## config.mk

```make
export PLATFORM = asap7
export DESIGN_NAME = dcache_wb
export DESIGN_NICKNAME = d
export VERILOG_FILES = /design/src/rtl/dcache_wb.sv
export SDC_FILE = /design/constraint.sdc
export NUM_CORES = 2
export LEC_CHECK = 0
export ABC_AREA = 1
export BUFFER_PORTS_ARGS = -buffer_cell BUFx2_ASAP7_75t_R
export CORE_MARGIN = 2
export CORE_UTILIZATION = 35
export CORNER = BC
export CTS_CLUSTER_SIZE = 24
export DETAILED_ROUTE_END_ITERATION = 7
export HOLD_SLACK_MARGIN = 6.0
export PLACE_DENSITY = 0.49
export REMOVE_ABC_BUFFERS = 1
export SYNTH_ARGS = -nofsm -noshare
export SYNTH_HDL_FRONTEND = slang
export SYNTH_SLANG_ARGS = --single-unit
```

## constraint.sdc

```tcl
# times in ps, capacitances in fF
create_clock -name CLK -period 420 [get_ports CLK]
set_clock_uncertainty 15 [all_clocks]
set_input_delay 42 -clock CLK [delete_from_list [all_inputs] [get_ports CLK]]
set_output_delay 42 -clock CLK [all_outputs]
set_load 2 [all_outputs]
```

## src/rtl/dcache_wb.sv

```systemverilog
// Direct-mapped, write-back, write-allocate L1 data cache with a 128-bit line refill port.
// Define DCACHE_STATS_EN to add saturating HIT_COUNT / MISS_COUNT outputs.
module dcache_wb (
   input  logic         CLK,
   input  logic         RESET,
   input  logic [3:0]   memRead,
   input  logic [2:0]   memWrite,
   input  logic [31:0]  ADDRESS,
   input  logic [31:0]  WRITE_DATA,
   output logic [31:0]  READ_DATA,
   output logic         BUSY_WAIT,
   output logic         MAIN_MEM_READ,
   output logic         MAIN_MEM_WRITE,
   output logic [27:0]  MAIN_MEM_ADDRESS,
   output logic [127:0] MAIN_MEM_WRITE_DATA,
   input  logic [127:0] MAIN_MEM_READ_DATA,
   input  logic         MAIN_MEM_BUSY_WAIT
`ifdef DCACHE_STATS_EN
   ,
   output logic [31:0]  HIT_COUNT,
   output logic [31:0]  MISS_COUNT
`endif
);
   localparam int unsigned LINES      = 8;
   localparam int unsigned BLOCK_BITS = 128;
   localparam int unsigned IDX_W      = 3;
   localparam int unsigned TAG_W      = 25;
   localparam int unsigned BYTES      = BLOCK_BITS / 8;

   typedef enum logic [1:0] {IDLE, WRITEBACK, MEM_READ, UPDATE} state_t;

   state_t                state_q, state_d;
   logic                  first_q, first_d;
   logic [BLOCK_BITS-1:0] fill_q, fill_d;
   logic [BLOCK_BITS-1:0] data_q [LINES];
   logic [TAG_W-1:0]      tag_q  [LINES];
   logic [LINES-1:0]      valid_q, dirty_q;

   logic [IDX_W-1:0]      idx;
   logic [TAG_W-1:0]      tag_in;
   logic [3:0]            off;
   logic [BLOCK_BITS-1:0] line, merged, wr_data;
   logic [BYTES-1:0]      wr_mask;
   logic                  hit, req, load_req, store_req, store_fire;
   logic [7:0]            rd_byte;
   logic [15:0]           rd_half;
   logic [31:0]           rd_word;

   assign idx       = ADDRESS[6:4];
   assign tag_in    = ADDRESS[31:7];
   assign off       = ADDRESS[3:0];
   assign line      = data_q[idx];
   assign hit       = valid_q[idx] && (tag_q[idx] == tag_in);
   assign store_req = memWrite[2];
   assign load_req  = memRead[3] && !memWrite[2];
   assign req       = memRead[3] || memWrite[2];
   assign rd_byte   = line[{off, 3'b000} +: 8];
   assign rd_half   = line[{off[3:1], 4'b0000} +: 16];
   assign rd_word   = line[{off[3:2], 5'b00000} +: 32];

   // Load extraction; only a load hit in IDLE drives non-zero data
   always_comb begin
      READ_DATA = '0;
      if (!RESET && state_q == IDLE && load_req && hit) begin
         case (memRead[2:0])
            3'b000:  READ_DATA = {{24{rd_byte[7]}}, rd_byte};
            3'b001:  READ_DATA = {{16{rd_half[15]}}, rd_half};
            3'b010:  READ_DATA = rd_word;
            3'b100:  READ_DATA = {24'h0, rd_byte};
            3'b101:  READ_DATA = {16'h0, rd_half};
            default: READ_DATA = '0;
         endcase
      end
   end

   // Store byte enables and replicated data, merged into the indexed line
   always_comb begin
      wr_mask = '0;
      wr_data = '0;
      case (memWrite[1:0])
         2'b00: begin
            wr_mask = BYTES'(16'h0001 << off);
            wr_data = {16{WRITE_DATA[7:0]}};
         end
         2'b01: begin
            wr_mask = BYTES'(16'h0003 << {off[3:1], 1'b0});
            wr_data = {8{WRITE_DATA[15:0]}};
         end
         2'b10: begin
            wr_mask = BYTES'(16'h000F << {off[3:2], 2'b00});
            wr_data = {4{WRITE_DATA}};
         end
         default: begin
            wr_mask = '0;
            wr_data = '0;
         end
      endcase
      for (int b = 0; b < BYTES; b++)
         merged[b*8 +: 8] = wr_mask[b] ? wr_data[b*8 +: 8] : line[b*8 +: 8];
   end

   assign store_fire = !RESET && state_q == IDLE && store_req && hit && (|wr_mask);

   // Miss handling FSM: next state and main-memory handshake
   always_comb begin
      state_d             = state_q;
      first_d             = 1'b0;
      fill_d              = fill_q;
      BUSY_WAIT           = 1'b0;
      MAIN_MEM_READ       = 1'b0;
      MAIN_MEM_WRITE      = 1'b0;
      MAIN_MEM_ADDRESS    = '0;
      MAIN_MEM_WRITE_DATA = '0;
      case (state_q)
         IDLE: begin
            if (req && !hit) begin
               BUSY_WAIT = 1'b1;
               state_d   = (valid_q[idx] && dirty_q[idx]) ? WRITEBACK : MEM_READ;
               first_d   = 1'b1;
            end
         end
         WRITEBACK: begin
            BUSY_WAIT           = 1'b1;
            MAIN_MEM_WRITE      = 1'b1;
            MAIN_MEM_ADDRESS    = {tag_q[idx], idx};
            MAIN_MEM_WRITE_DATA = line;
            if (!first_q && !MAIN_MEM_BUSY_WAIT) begin
               state_d = MEM_READ;
               first_d = 1'b1;
            end
         end
         MEM_READ: begin
            BUSY_WAIT        = 1'b1;
            MAIN_MEM_READ    = 1'b1;
            MAIN_MEM_ADDRESS = ADDRESS[31:4];
            if (!first_q && !MAIN_MEM_BUSY_WAIT) begin
               fill_d  = MAIN_MEM_READ_DATA;
               state_d = UPDATE;
            end
         end
         UPDATE: begin
            BUSY_WAIT = 1'b1;
            state_d   = IDLE;
         end
         default: state_d = IDLE;
      endcase
      if (RESET) begin
         BUSY_WAIT           = 1'b0;
         MAIN_MEM_READ       = 1'b0;
         MAIN_MEM_WRITE      = 1'b0;
         MAIN_MEM_ADDRESS    = '0;
         MAIN_MEM_WRITE_DATA = '0;
      end
   end

   always_ff @(posedge CLK) begin
      if (RESET) begin
         state_q <= IDLE;
         first_q <= 1'b0;
         fill_q  <= '0;
         valid_q <= '0;
         dirty_q <= '0;
      end else begin
         state_q <= state_d;
         first_q <= first_d;
         fill_q  <= fill_d;
         if (state_q == UPDATE) begin
            valid_q[idx] <= 1'b1;
            dirty_q[idx] <= 1'b0;
         end else if (store_fire) begin
            dirty_q[idx] <= 1'b1;
         end
      end
   end

   // Line data and tags carry no reset; valid bits qualify them
   always_ff @(posedge CLK) begin
      if (!RESET && state_q == UPDATE) begin
         data_q[idx] <= fill_q;
         tag_q[idx]  <= tag_in;
      end else if (store_fire) begin
         data_q[idx] <= merged;
      end
   end

`ifdef DCACHE_STATS_EN
   logic [31:0] hit_cnt_q, miss_cnt_q;
   logic        after_fill_q;

   // The hit that ends a miss is the same access, so it is not counted again
   always_ff @(posedge CLK) begin
      if (RESET) begin
         hit_cnt_q    <= '0;
         miss_cnt_q   <= '0;
         after_fill_q <= 1'b0;
      end else begin
         after_fill_q <= (state_q == UPDATE);
         if (state_q == IDLE && req && hit && !after_fill_q && hit_cnt_q != 32'hFFFF_FFFF)
            hit_cnt_q <= hit_cnt_q + 32'd1;
         if (state_q == IDLE && state_d != IDLE && miss_cnt_q != 32'hFFFF_FFFF)
            miss_cnt_q <= miss_cnt_q + 32'd1;
      end
   end

   assign HIT_COUNT  = hit_cnt_q;
   assign MISS_COUNT = miss_cnt_q;
`endif
endmodule

```

## asap7_excerpts/config.mk

```make
# From asap7/config.mk (excerpt)
# The design's config.mk overrides what is set with ?=.
export DONT_USE_CELLS          = *x1p*_ASAP7* *xp*_ASAP7*
export DONT_USE_CELLS          += SDF* ICG*
export IO_PLACER_H             ?= M4
export IO_PLACER_V             ?= M5
export MIN_ROUTING_LAYER       ?= M2
export MIN_CLK_ROUTING_LAYER   ?= M4
export MAX_ROUTING_LAYER       ?= M7
```

## asap7_excerpts/tech.lef

```lef
# From asap7/lef/asap7_tech_1x_201209.lef (excerpt)
LAYER M2
  TYPE ROUTING ;
  DIRECTION HORIZONTAL ;
  WIDTH 0.018 ;
  PITCH 0.045 0.036 ;
END M2
LAYER M3
  TYPE ROUTING ;
  DIRECTION VERTICAL ;
  PITCH 0.036 ;
  WIDTH 0.018 ;
END M3
LAYER M4
  TYPE ROUTING ;
  DIRECTION HORIZONTAL ;
  PITCH 0.048 ;
  WIDTH 0.024 ;
END M4
LAYER M5
  TYPE ROUTING ;
  DIRECTION VERTICAL ;
  PITCH 0.048 ;
  WIDTH 0.024 ;
END M5
LAYER M6
  TYPE ROUTING ;
  DIRECTION HORIZONTAL ;
  PITCH 0.064 ;
  WIDTH 0.032 ;
END M6
LAYER M7
  TYPE ROUTING ;
  DIRECTION VERTICAL ;
  PITCH 0.064 ;
  WIDTH 0.032 ;
  TYPE ROUTING ;
  DIRECTION VERTICAL ;
END M7
# From asap7/lef/asap7sc7p5t_28_R_1x_220121a.lef (excerpt)
SITE asap7sc7p5t
  CLASS CORE ;
  SIZE 0.054 BY 0.270 ;
END asap7sc7p5t
```

## asap7_excerpts/setRC.tcl

```tcl
# From asap7/setRC.tcl (excerpt)
# kohm/um and fF/um, for estimates until the routed wires are extracted.
set_layer_rc -layer M2 -resistance 4.62311E-02 -capacitance 1.84542E-01
set_layer_rc -layer M3 -resistance 3.63251E-02 -capacitance 1.53955E-01
set_layer_rc -layer M4 -resistance 2.03083E-02 -capacitance 1.89434E-01
set_layer_rc -layer M5 -resistance 1.93005E-02 -capacitance 1.71593E-01
set_layer_rc -layer M6 -resistance 1.18619E-02 -capacitance 1.76146E-01
set_layer_rc -layer M7 -resistance 1.25311E-02 -capacitance 1.47030E-01
set_wire_rc -signal -resistance 3.23151E-02 -capacitance 1.73323E-01
set_wire_rc -clock -resistance 5.13971E-02 -capacitance 1.44549E-01
```

## asap7_excerpts/cells.lib

```liberty
/* An excerpt, not the whole library; the values are those that the flow read. It holds, for a
   selection of cell families, the type with the most instances after synthesis. It also covers part
   of the worst setup path after synthesis. Some of that path's arcs have their delay table, in
   full. Units and nominal conditions, the same in each file, are given once. Everything else is
   left out. */
/* asap7/lib/NLDM/asap7sc7p5t_AO_RVT_FF_nldm_211120.lib.gz */
library (asap7sc7p5t_AO_RVT_FF_nldm_211120) {
  delay_model : table_lookup;
  capacitive_load_unit (1,ff);
  leakage_power_unit : "1pW";
  time_unit : "1ps";
  voltage_unit : "1V";
  nom_temperature : 0;
  nom_voltage : 0.77;
  operating_conditions (PVT_0P77V_0C) {
    process : 1;
    temperature : 0;
    voltage : 0.77;
  }
  lu_table_template (delay_template_7x7_x1) {
    variable_1 : input_net_transition;
    variable_2 : total_output_net_capacitance;
  }
  cell (AOI21x1_ASAP7_75t_R) {
    area : 0.11664;
    pin (Y) {
      direction : output;
      function : "(!A1 * !B) + (!A2 * !B)";
      timing () {
        related_pin : "A2";
        timing_sense : negative_unate;
        timing_type : combinational;
        cell_rise (delay_template_7x7_x1) {
          index_1 ("5, 10, 20, 40, 80, 160, 320");
          index_2 ("0.36, 0.72, 1.44, 2.88, 5.76, 11.52, 23.04");
          values ( \
            "6.61904, 7.57595, 9.43794, 13.1391, 20.4504, 35.0378, 64.2007", \
            "7.76555, 8.77546, 10.6628, 14.3608, 21.6687, 36.3202, 65.4578", \
            "9.39493, 10.5845, 12.7651, 16.7629, 24.143, 38.7732, 67.8957", \
            "11.7534, 13.1869, 15.8286, 20.4805, 28.7235, 43.594, 72.5818", \
            "15.2158, 17.0023, 20.3459, 26.1667, 36.0269, 52.7429, 82.5106", \
            "20.6427, 22.9044, 27.1395, 34.3163, 46.5634, 66.3428, 100.886", \
            "29.273, 32.1719, 37.6842, 47.0505, 62.379, 87.3435, 128.041" \
          );
        }
      }
    }
    pin (A1) {
      direction : input;
      capacitance : 1.23979;
      rise_capacitance : 1.22328;
      fall_capacitance : 1.23979;
    }
    pin (A2) {
      direction : input;
      capacitance : 1.08977;
      rise_capacitance : 1.08884;
      fall_capacitance : 1.08977;
    }
    pin (B) {
      direction : input;
      capacitance : 1.24162;
      rise_capacitance : 1.24162;
      fall_capacitance : 1.23913;
    }
  }
}
/* asap7/lib/NLDM/asap7sc7p5t_INVBUF_RVT_FF_nldm_220122.lib.gz */
library (asap7sc7p5t_INVBUF_RVT_FF_nldm_211120) {
  lu_table_template (delay_template_7x7_x1) {
    variable_1 : input_net_transition;
    variable_2 : total_output_net_capacitance;
  }
  cell (INVx1_ASAP7_75t_R) {
    area : 0.04374;
    leakage_power () {
      value : 32.6162;
    }
    pin (Y) {
      direction : output;
      function : "!A";
    }
    pin (A) {
      direction : input;
      capacitance : 0.683716;
      rise_capacitance : 0.683678;
      fall_capacitance : 0.683716;
    }
  }
  cell (INVx3_ASAP7_75t_R) {
    area : 0.0729;
    pin (Y) {
      direction : output;
      function : "!A";
      timing () {
        related_pin : "A";
        timing_sense : negative_unate;
        timing_type : combinational;
        cell_rise (delay_template_7x7_x1) {
          index_1 ("5, 10, 20, 40, 80, 160, 320");
          index_2 ("1.44, 2.88, 5.76, 11.52, 23.04, 46.08, 92.16");
          values ( \
            "4.33433, 5.65107, 8.23892, 13.3623, 23.5217, 43.7981, 84.3737", \
            "5.52383, 7.24391, 9.95335, 15.153, 25.1597, 45.4934, 86.1484", \
            "7.22276, 9.47072, 13.0249, 18.538, 28.7518, 48.9035, 89.4119", \
            "9.57215, 12.661, 17.4437, 24.6843, 35.7871, 55.9873, 96.3347", \
            "12.9264, 17.0005, 23.4641, 32.9358, 47.7739, 70.1984, 110.854", \
            "17.9092, 23.2924, 31.8372, 44.9038, 64.3855, 94.2093, 139.247", \
            "25.3584, 32.4478, 43.6872, 61.1956, 87.5443, 127.245, 186.824" \
          );
        }
      }
    }
    pin (A) {
      direction : input;
      capacitance : 1.95945;
      rise_capacitance : 1.95867;
      fall_capacitance : 1.95945;
    }
  }
}
/* asap7/lib/NLDM/asap7sc7p5t_OA_RVT_FF_nldm_211120.lib.gz */
library (asap7sc7p5t_OA_RVT_FF_nldm_211120) {
  cell (OAI21x1_ASAP7_75t_R) {
    area : 0.11664;
    leakage_power () {
      value : 91.5746;
    }
    pin (Y) {
      direction : output;
      function : "(!A1 * !A2) + (!B)";
    }
    pin (A1) {
      direction : input;
      capacitance : 1.23921;
      rise_capacitance : 1.23921;
      fall_capacitance : 1.22492;
    }
    pin (A2) {
      direction : input;
      capacitance : 1.07892;
      rise_capacitance : 1.07761;
      fall_capacitance : 1.07892;
    }
    pin (B) {
      direction : input;
      capacitance : 1.37889;
      rise_capacitance : 1.37827;
      fall_capacitance : 1.37889;
    }
  }
}
/* asap7/lib/NLDM/asap7sc7p5t_SIMPLE_RVT_FF_nldm_211120.lib.gz */
library (asap7sc7p5t_SIMPLE_RVT_FF_nldm_250407) {
  cell (NAND2x1_ASAP7_75t_R) {
    area : 0.08748;
    cell_leakage_power : 73.0228;
    leakage_power () {
      value : 73.0228;
    }
    pin (Y) {
      direction : output;
      function : "(!A) + (!B)";
    }
    pin (A) {
      direction : input;
      capacitance : 1.07898;
      rise_capacitance : 1.07898;
      fall_capacitance : 1.04531;
    }
    pin (B) {
      direction : input;
      capacitance : 1.08055;
      rise_capacitance : 1.07894;
      fall_capacitance : 1.08055;
    }
  }
  cell (NOR2x1_ASAP7_75t_R) {
    area : 0.08748;
    cell_leakage_power : 45.8729;
    leakage_power () {
      value : 45.8729;
    }
    pin (Y) {
      direction : output;
      function : "(!A * !B)";
    }
    pin (A) {
      direction : input;
      capacitance : 1.08944;
      rise_capacitance : 1.05275;
      fall_capacitance : 1.08944;
    }
    pin (B) {
      direction : input;
      capacitance : 1.10419;
      rise_capacitance : 1.10419;
      fall_capacitance : 1.10223;
    }
  }
}
/* asap7/lib/NLDM/asap7sc7p5t_SEQ_RVT_FF_nldm_220123.lib */
library (asap7sc7p5t_SEQ_RVT_FF_nldm_220123) {
  cell (DFFHQNx1_ASAP7_75t_R) {
    area : 0.2916;
    leakage_power () {
      value : 150.698;
    }
    pin (QN) {
      direction : output;
      function : "IQN";
    }
    pin (CLK) {
      direction : input;
      capacitance : 0.52201;
      rise_capacitance : 0.517449;
      fall_capacitance : 0.52201;
    }
    pin (D) {
      direction : input;
      capacitance : 0.62135;
      rise_capacitance : 0.62135;
      fall_capacitance : 0.619256;
    }
    ff (IQN,IQNN) {
      clocked_on : "CLK";
      next_state : "!D";
    }
  }
}
```

# Cells and area after synthesis, for the excerpt's cell types
[synth_cells_by_type]
columns = ["cell_type", "count", "area_um2"]
rows = [
  ["OAI21x1", 2187, 255.092],
  ["DFFHQNx1", 1371, 399.784],
  ["INVx1", 1230, 53.800],
  ["NAND2x1", 1150, 100.602],
  ["NOR2x1", 667, 58.349],
  ["AOI21x1", 237, 27.644],
  ["INVx3", 2, 0.146],
  ["types not in the excerpt (33)", 2555, 270.080],
  ["total", 9399, 1165.496],
]

# Worst setup path after synthesis, arc by arc
# Ideal clock, no wire load.
[synth_path_start]
path_type = "input-to-output"
port_arrival_ps = 42.0
[synth_path_arcs]
columns = ["cell_type", "pins", "edges", "in_slew_ps", "fanout", "load_fF", "cell_delay_ps", "out_arrival_ps"]
rows = [
  ["BUFx6f", "A -> Y", "fall -> fall", 0.0, 7, 5.65, 11.5, 53.5],
  ["INVx3", "A -> Y", "fall -> rise", 8.2, 9, 6.17, 9.7, 63.2],
  ["BUFx3", "A -> Y", "rise -> rise", 14.3, 10, 8.77, 21.6, 84.8],
  ["BUFx4f", "A -> Y", "rise -> rise", 20.6, 10, 9.99, 21.9, 106.8],
  ["NOR2x1", "A -> Y", "rise -> fall", 18.2, 7, 6.61, 25.1, 131.9],
  ["BUFx3", "A -> Y", "fall -> fall", 37.7, 10, 9.35, 28.5, 160.4],
  ["NAND2x1", "B -> Y", "fall -> rise", 19.3, 1, 0.63, 9.5, 170.0],
  ["AND4x1", "D -> Y", "rise -> rise", 10.9, 1, 1.08, 23.7, 193.6],
  ["NAND2x1", "A -> Y", "rise -> fall", 12.6, 4, 3.82, 13.6, 207.2],
  ["OAI22x1", "B1 -> Y", "fall -> rise", 20.4, 1, 1.10, 13.5, 220.6],
  ["NOR2x1", "B -> Y", "rise -> fall", 23.4, 2, 2.34, 14.7, 235.3],
  ["AOI21x1", "A2 -> Y", "fall -> rise", 17.1, 1, 1.08, 11.1, 246.4],
  ["NAND2x1", "A -> Y", "rise -> fall", 17.2, 3, 3.25, 13.2, 259.7],
  ["AOI21x1", "A2 -> Y", "fall -> rise", 18.2, 7, 7.23, 27.4, 287.1],
  ["BUFx3", "A -> Y", "rise -> rise", 47.0, 10, 10.89, 29.7, 316.8],
  ["AOI21x1", "A2 -> Y", "rise -> fall", 25.4, 1, 2.00, 12.0, 328.7],
]
[synth_path_end]
arrival_time_ps = 328.7
required_ps = 363.0
setup_slack_ps = 34.3

==> results.ini <==
[floorplanning]
die_w_um = 61.7
dieArea_um2 = 3810
rows = 213
ios = 393
die_y_um = 61.7
core_um2 = 3310
start_util_pct = 35.2

[power]
power_density_nw_per_um2 = 12200
seqPwrFrac_pct = 39.7
leakagePower_nw = 981
clkPwrFrac_pct = 31.1
power_frac_comb_pct = 29.3
netSwitchingFraction_pct = 31.6
peakVddDrop_uv = 6880
switching_power_w = 0.00539
p_int_w = 0.0117

[sta]
fin_crit_ps = 463
relSlewSlack_pct = 15.6
hold_viol_final = 0
rsz0062_at_grt = yes
period_share_pct = 110
final_max_slew_viol_count = 0
setup_slack_ps = -42.5
worstMarginPinSlew_ps = 270
timing.hold.ws_ps = 21.3
fmax_mhz = 2160
setup_violations = 32

[hold_path]
hold_start = dirty_q[1]$_SDFFE_PP0P_
hold_path_depth = 1
worst_hold_path.endpoint = dirty_q[1]$_SDFFE_PP0P_
holdCritPathClass = reg -> reg

[cells_and_area]
nFillCells = 16800
n_antenna_cell = 0
fin_area_um2 = 1400
most-common-layout-cells = OAI21x1 (2187), BUFx2 (1527), DFFHQNx1 (1369)
regArea_um2 = 400
stdcell_count = 12000
final_common_cell = OAI21x1
nets = 11500
multi_input_area_um2 = 650
area_growth_pct = 20.1
utilization_pct = 42.2
drive_gt1_share_pct = 29.0

[cts]
insertion_delay_ps = 100
cts_buffers = 86
clk_pin_slew_ps = 13
htreeDepth = 3
clockBufferDepth = 4
cts_tree = built
clkSinkCount = 1371
cts_root_buf = BUFx16f

[routing]
drt-total-wl_mm = 43.0
drc_errors = 0
drtPass1Iterations = 6
wl_m2_mm = 16.3
vias = 96100
drtAntennaViolNets = 0
routedWlPerCell_um = 3.57
wl_m3_mm = 21.0
drt-vias-per-instance = 7.99
dr_wl_m4_mm = 4.54
drtIter0Drc = 1485

[critical_path]
ff2ff_path_depth = 18
end_kind = output pin
timing.rr.end = data_q[2][13]$_DFFE_PP_
crit_required_ps = 363
r2r-start = tag_q[5][14]$_DFFE_PP_
worstPathMaxFanout = 21
r2r_slack_ps = 19
slowest_delay_ps = 30
criticalPathCategory = in -> out
crit_path_cell_trace = BUFx2 -> BUFx6f -> NOR2x2 -> BUFx3 -> NAND2x2 -> INVx4 -> BUFx6f -> NAND2x2 -> AND4x1 -> NAND2x2 -> OAI22x1 -> NOR3x1 -> NOR2x1 -> NAND2x1 -> AOI21x1 -> BUFx6f -> AOI21x1 -> BUFx3
cpLargestDelayFamily = simple AND/OR/NAND/NOR gates
cp.arrival_ps = 406
path_buf_inv = 7
cpMaxStageDelayCell = AND4x1
critPathLaunchType = input port

[synth]
synthFlopType = DFFHQNx1
synth_cell_types = 40
synth.cell_area_um2 = 1170
yosys_warnings = 1
yosysSeqAreaShare_pct = 34.3
avgSynthCellArea_um2 = 0.124
ys_ff_latch = 1371
async_reset_ff_share_pct = 0
synth_cells = 9399

[run_status]
status = finished, violations left
violations = negative setup slack

[global_route]
grtUsagem3_pct = 27.1
m4_usage_pct = 4.22
grt_use_m2_pct = 29.8
grt_overflow = 0
top_usage_layer = M2
grt_max_degree = 64
grt_use_total_pct = 13.1
grt_pass1_vias = 82100
grt_pass1_wl_mm = 58.8

[placement]
dpl.hpwl_mm = 31.5
dpl-instance-area_um2 = 1260
pre_cts_ws_ps = -35.1
placed_cells = 10700
io_buffers = 392
routabilityCongestion = 0.623

[run]
max-cap-violations = 0

state kept, by name, indices dropped and copies added (netlist names):
| signal | count |
|---|---|
| dirty_q | 8 |
| fill_q | 128 |
| tag_q | 200 |
| first_q | 1 |
| data_q | 1024 |
| valid_q | 8 |
| state_q | 2 |
worst max path at each step:
stage	depth (start not counted)	to	slack, ps	startpoint
global placement	17	READ_DATA[2]	-36	ADDRESS[5]
floorplan	8	data_q[5][0]$_DFFE_PP_	-8185	RESET
CTS	15	READ_DATA[2]	-47	tag_q[7][24]$_DFFE_PP_
finish	18	READ_DATA[30]	-43	ADDRESS[5]
global route	18	READ_DATA[2]	-47	tag_q[5][10]$_DFFE_PP_
detailed placement	17	READ_DATA[2]	-35	ADDRESS[5]
per-stage QoR:
step           setup TNS (ps)  power [W]
4_1_cts                 -1380     0.0171
3_5_place_dp           -12714     0.0115
3_3_place_gp           -16948     0.0115
2_1_floorplan        -8628320     0.0113
5_1_grt                 -1392     0.0175
6_report                -1151     0.0171
repair_timing:
item | 4_1_cts | 5_1_grt
resized for setup | 44 | 16
setup buffers | 22 | 18
setup endpoints to repair | 82 | 69
hold endpoints to repair | 732 | 0
pin swaps | 25 | 11
hold buffers | 1152 | 0
cloned | 2 | 0
synth_stat cells (102+ instances only):
cell type	number	area (µm²)
DFFHQNx1	1371	400
OA211x2	137	16.0
AO21x1	548	47.9
OAI21x1	2187	255
NOR2x1	667	58.3
AOI21x1	237	27.6
NOR3x1	165	26.5
AO22x1	102	13.4
INVx1	1230	53.8
AND2x2	181	15.8
BUFx2	611	44.5
NAND2x1	1150	101
layer usage:
layer  share of wire [%]  up-vias
M6                 0.098        0
M4                    11      603
M1                     -    34600
M2                    38    55100
M5                   2.5       11
M7                     0        -
M3                    49     5783
power by group through the flow:
stage | clock, W | combinational, W | sequential [W]
3_3_place_gp | 0 | 0.00451 | 0.00695
2_1_floorplan | 0 | 0.00441 | 0.00688
4_1_cts | 0.00532 | 0.00496 | 0.00678
6_report | 0.00530 | 0.00499 | 0.00677
3_5_place_dp | 0 | 0.00454 | 0.00695
5_1_grt | 0.00547 | 0.00520 | 0.00680
layout make-up:
| type | instances | share of cell area, % |
|---|---|---|
| clock inverter | 13 | 0.107 |
| sequential | 1371 | 28.6 |
| inverter | 1235 | 3.89 |
| clock buffer | 136 | 3.34 |
| multi-input combinational | 6033 | 46.4 |
| timing repair buffer | 2604 | 16.3 |
| tap | 641 | 1.34 |
cells by family (layout without fill, tap and decap cells):
kind of cell	after synthesis	after routing	synth area share [%]
buffers and inverters	1995	3988	10.0
AOI/OAI and AO/OA	3512	3512	34.5
xor gates and xnor gates	8	8	0.110
and+or+nand+nor	2513	2513	21.0
DFF	1371	1371	34.3
Power figures use the tool's default switching activity.
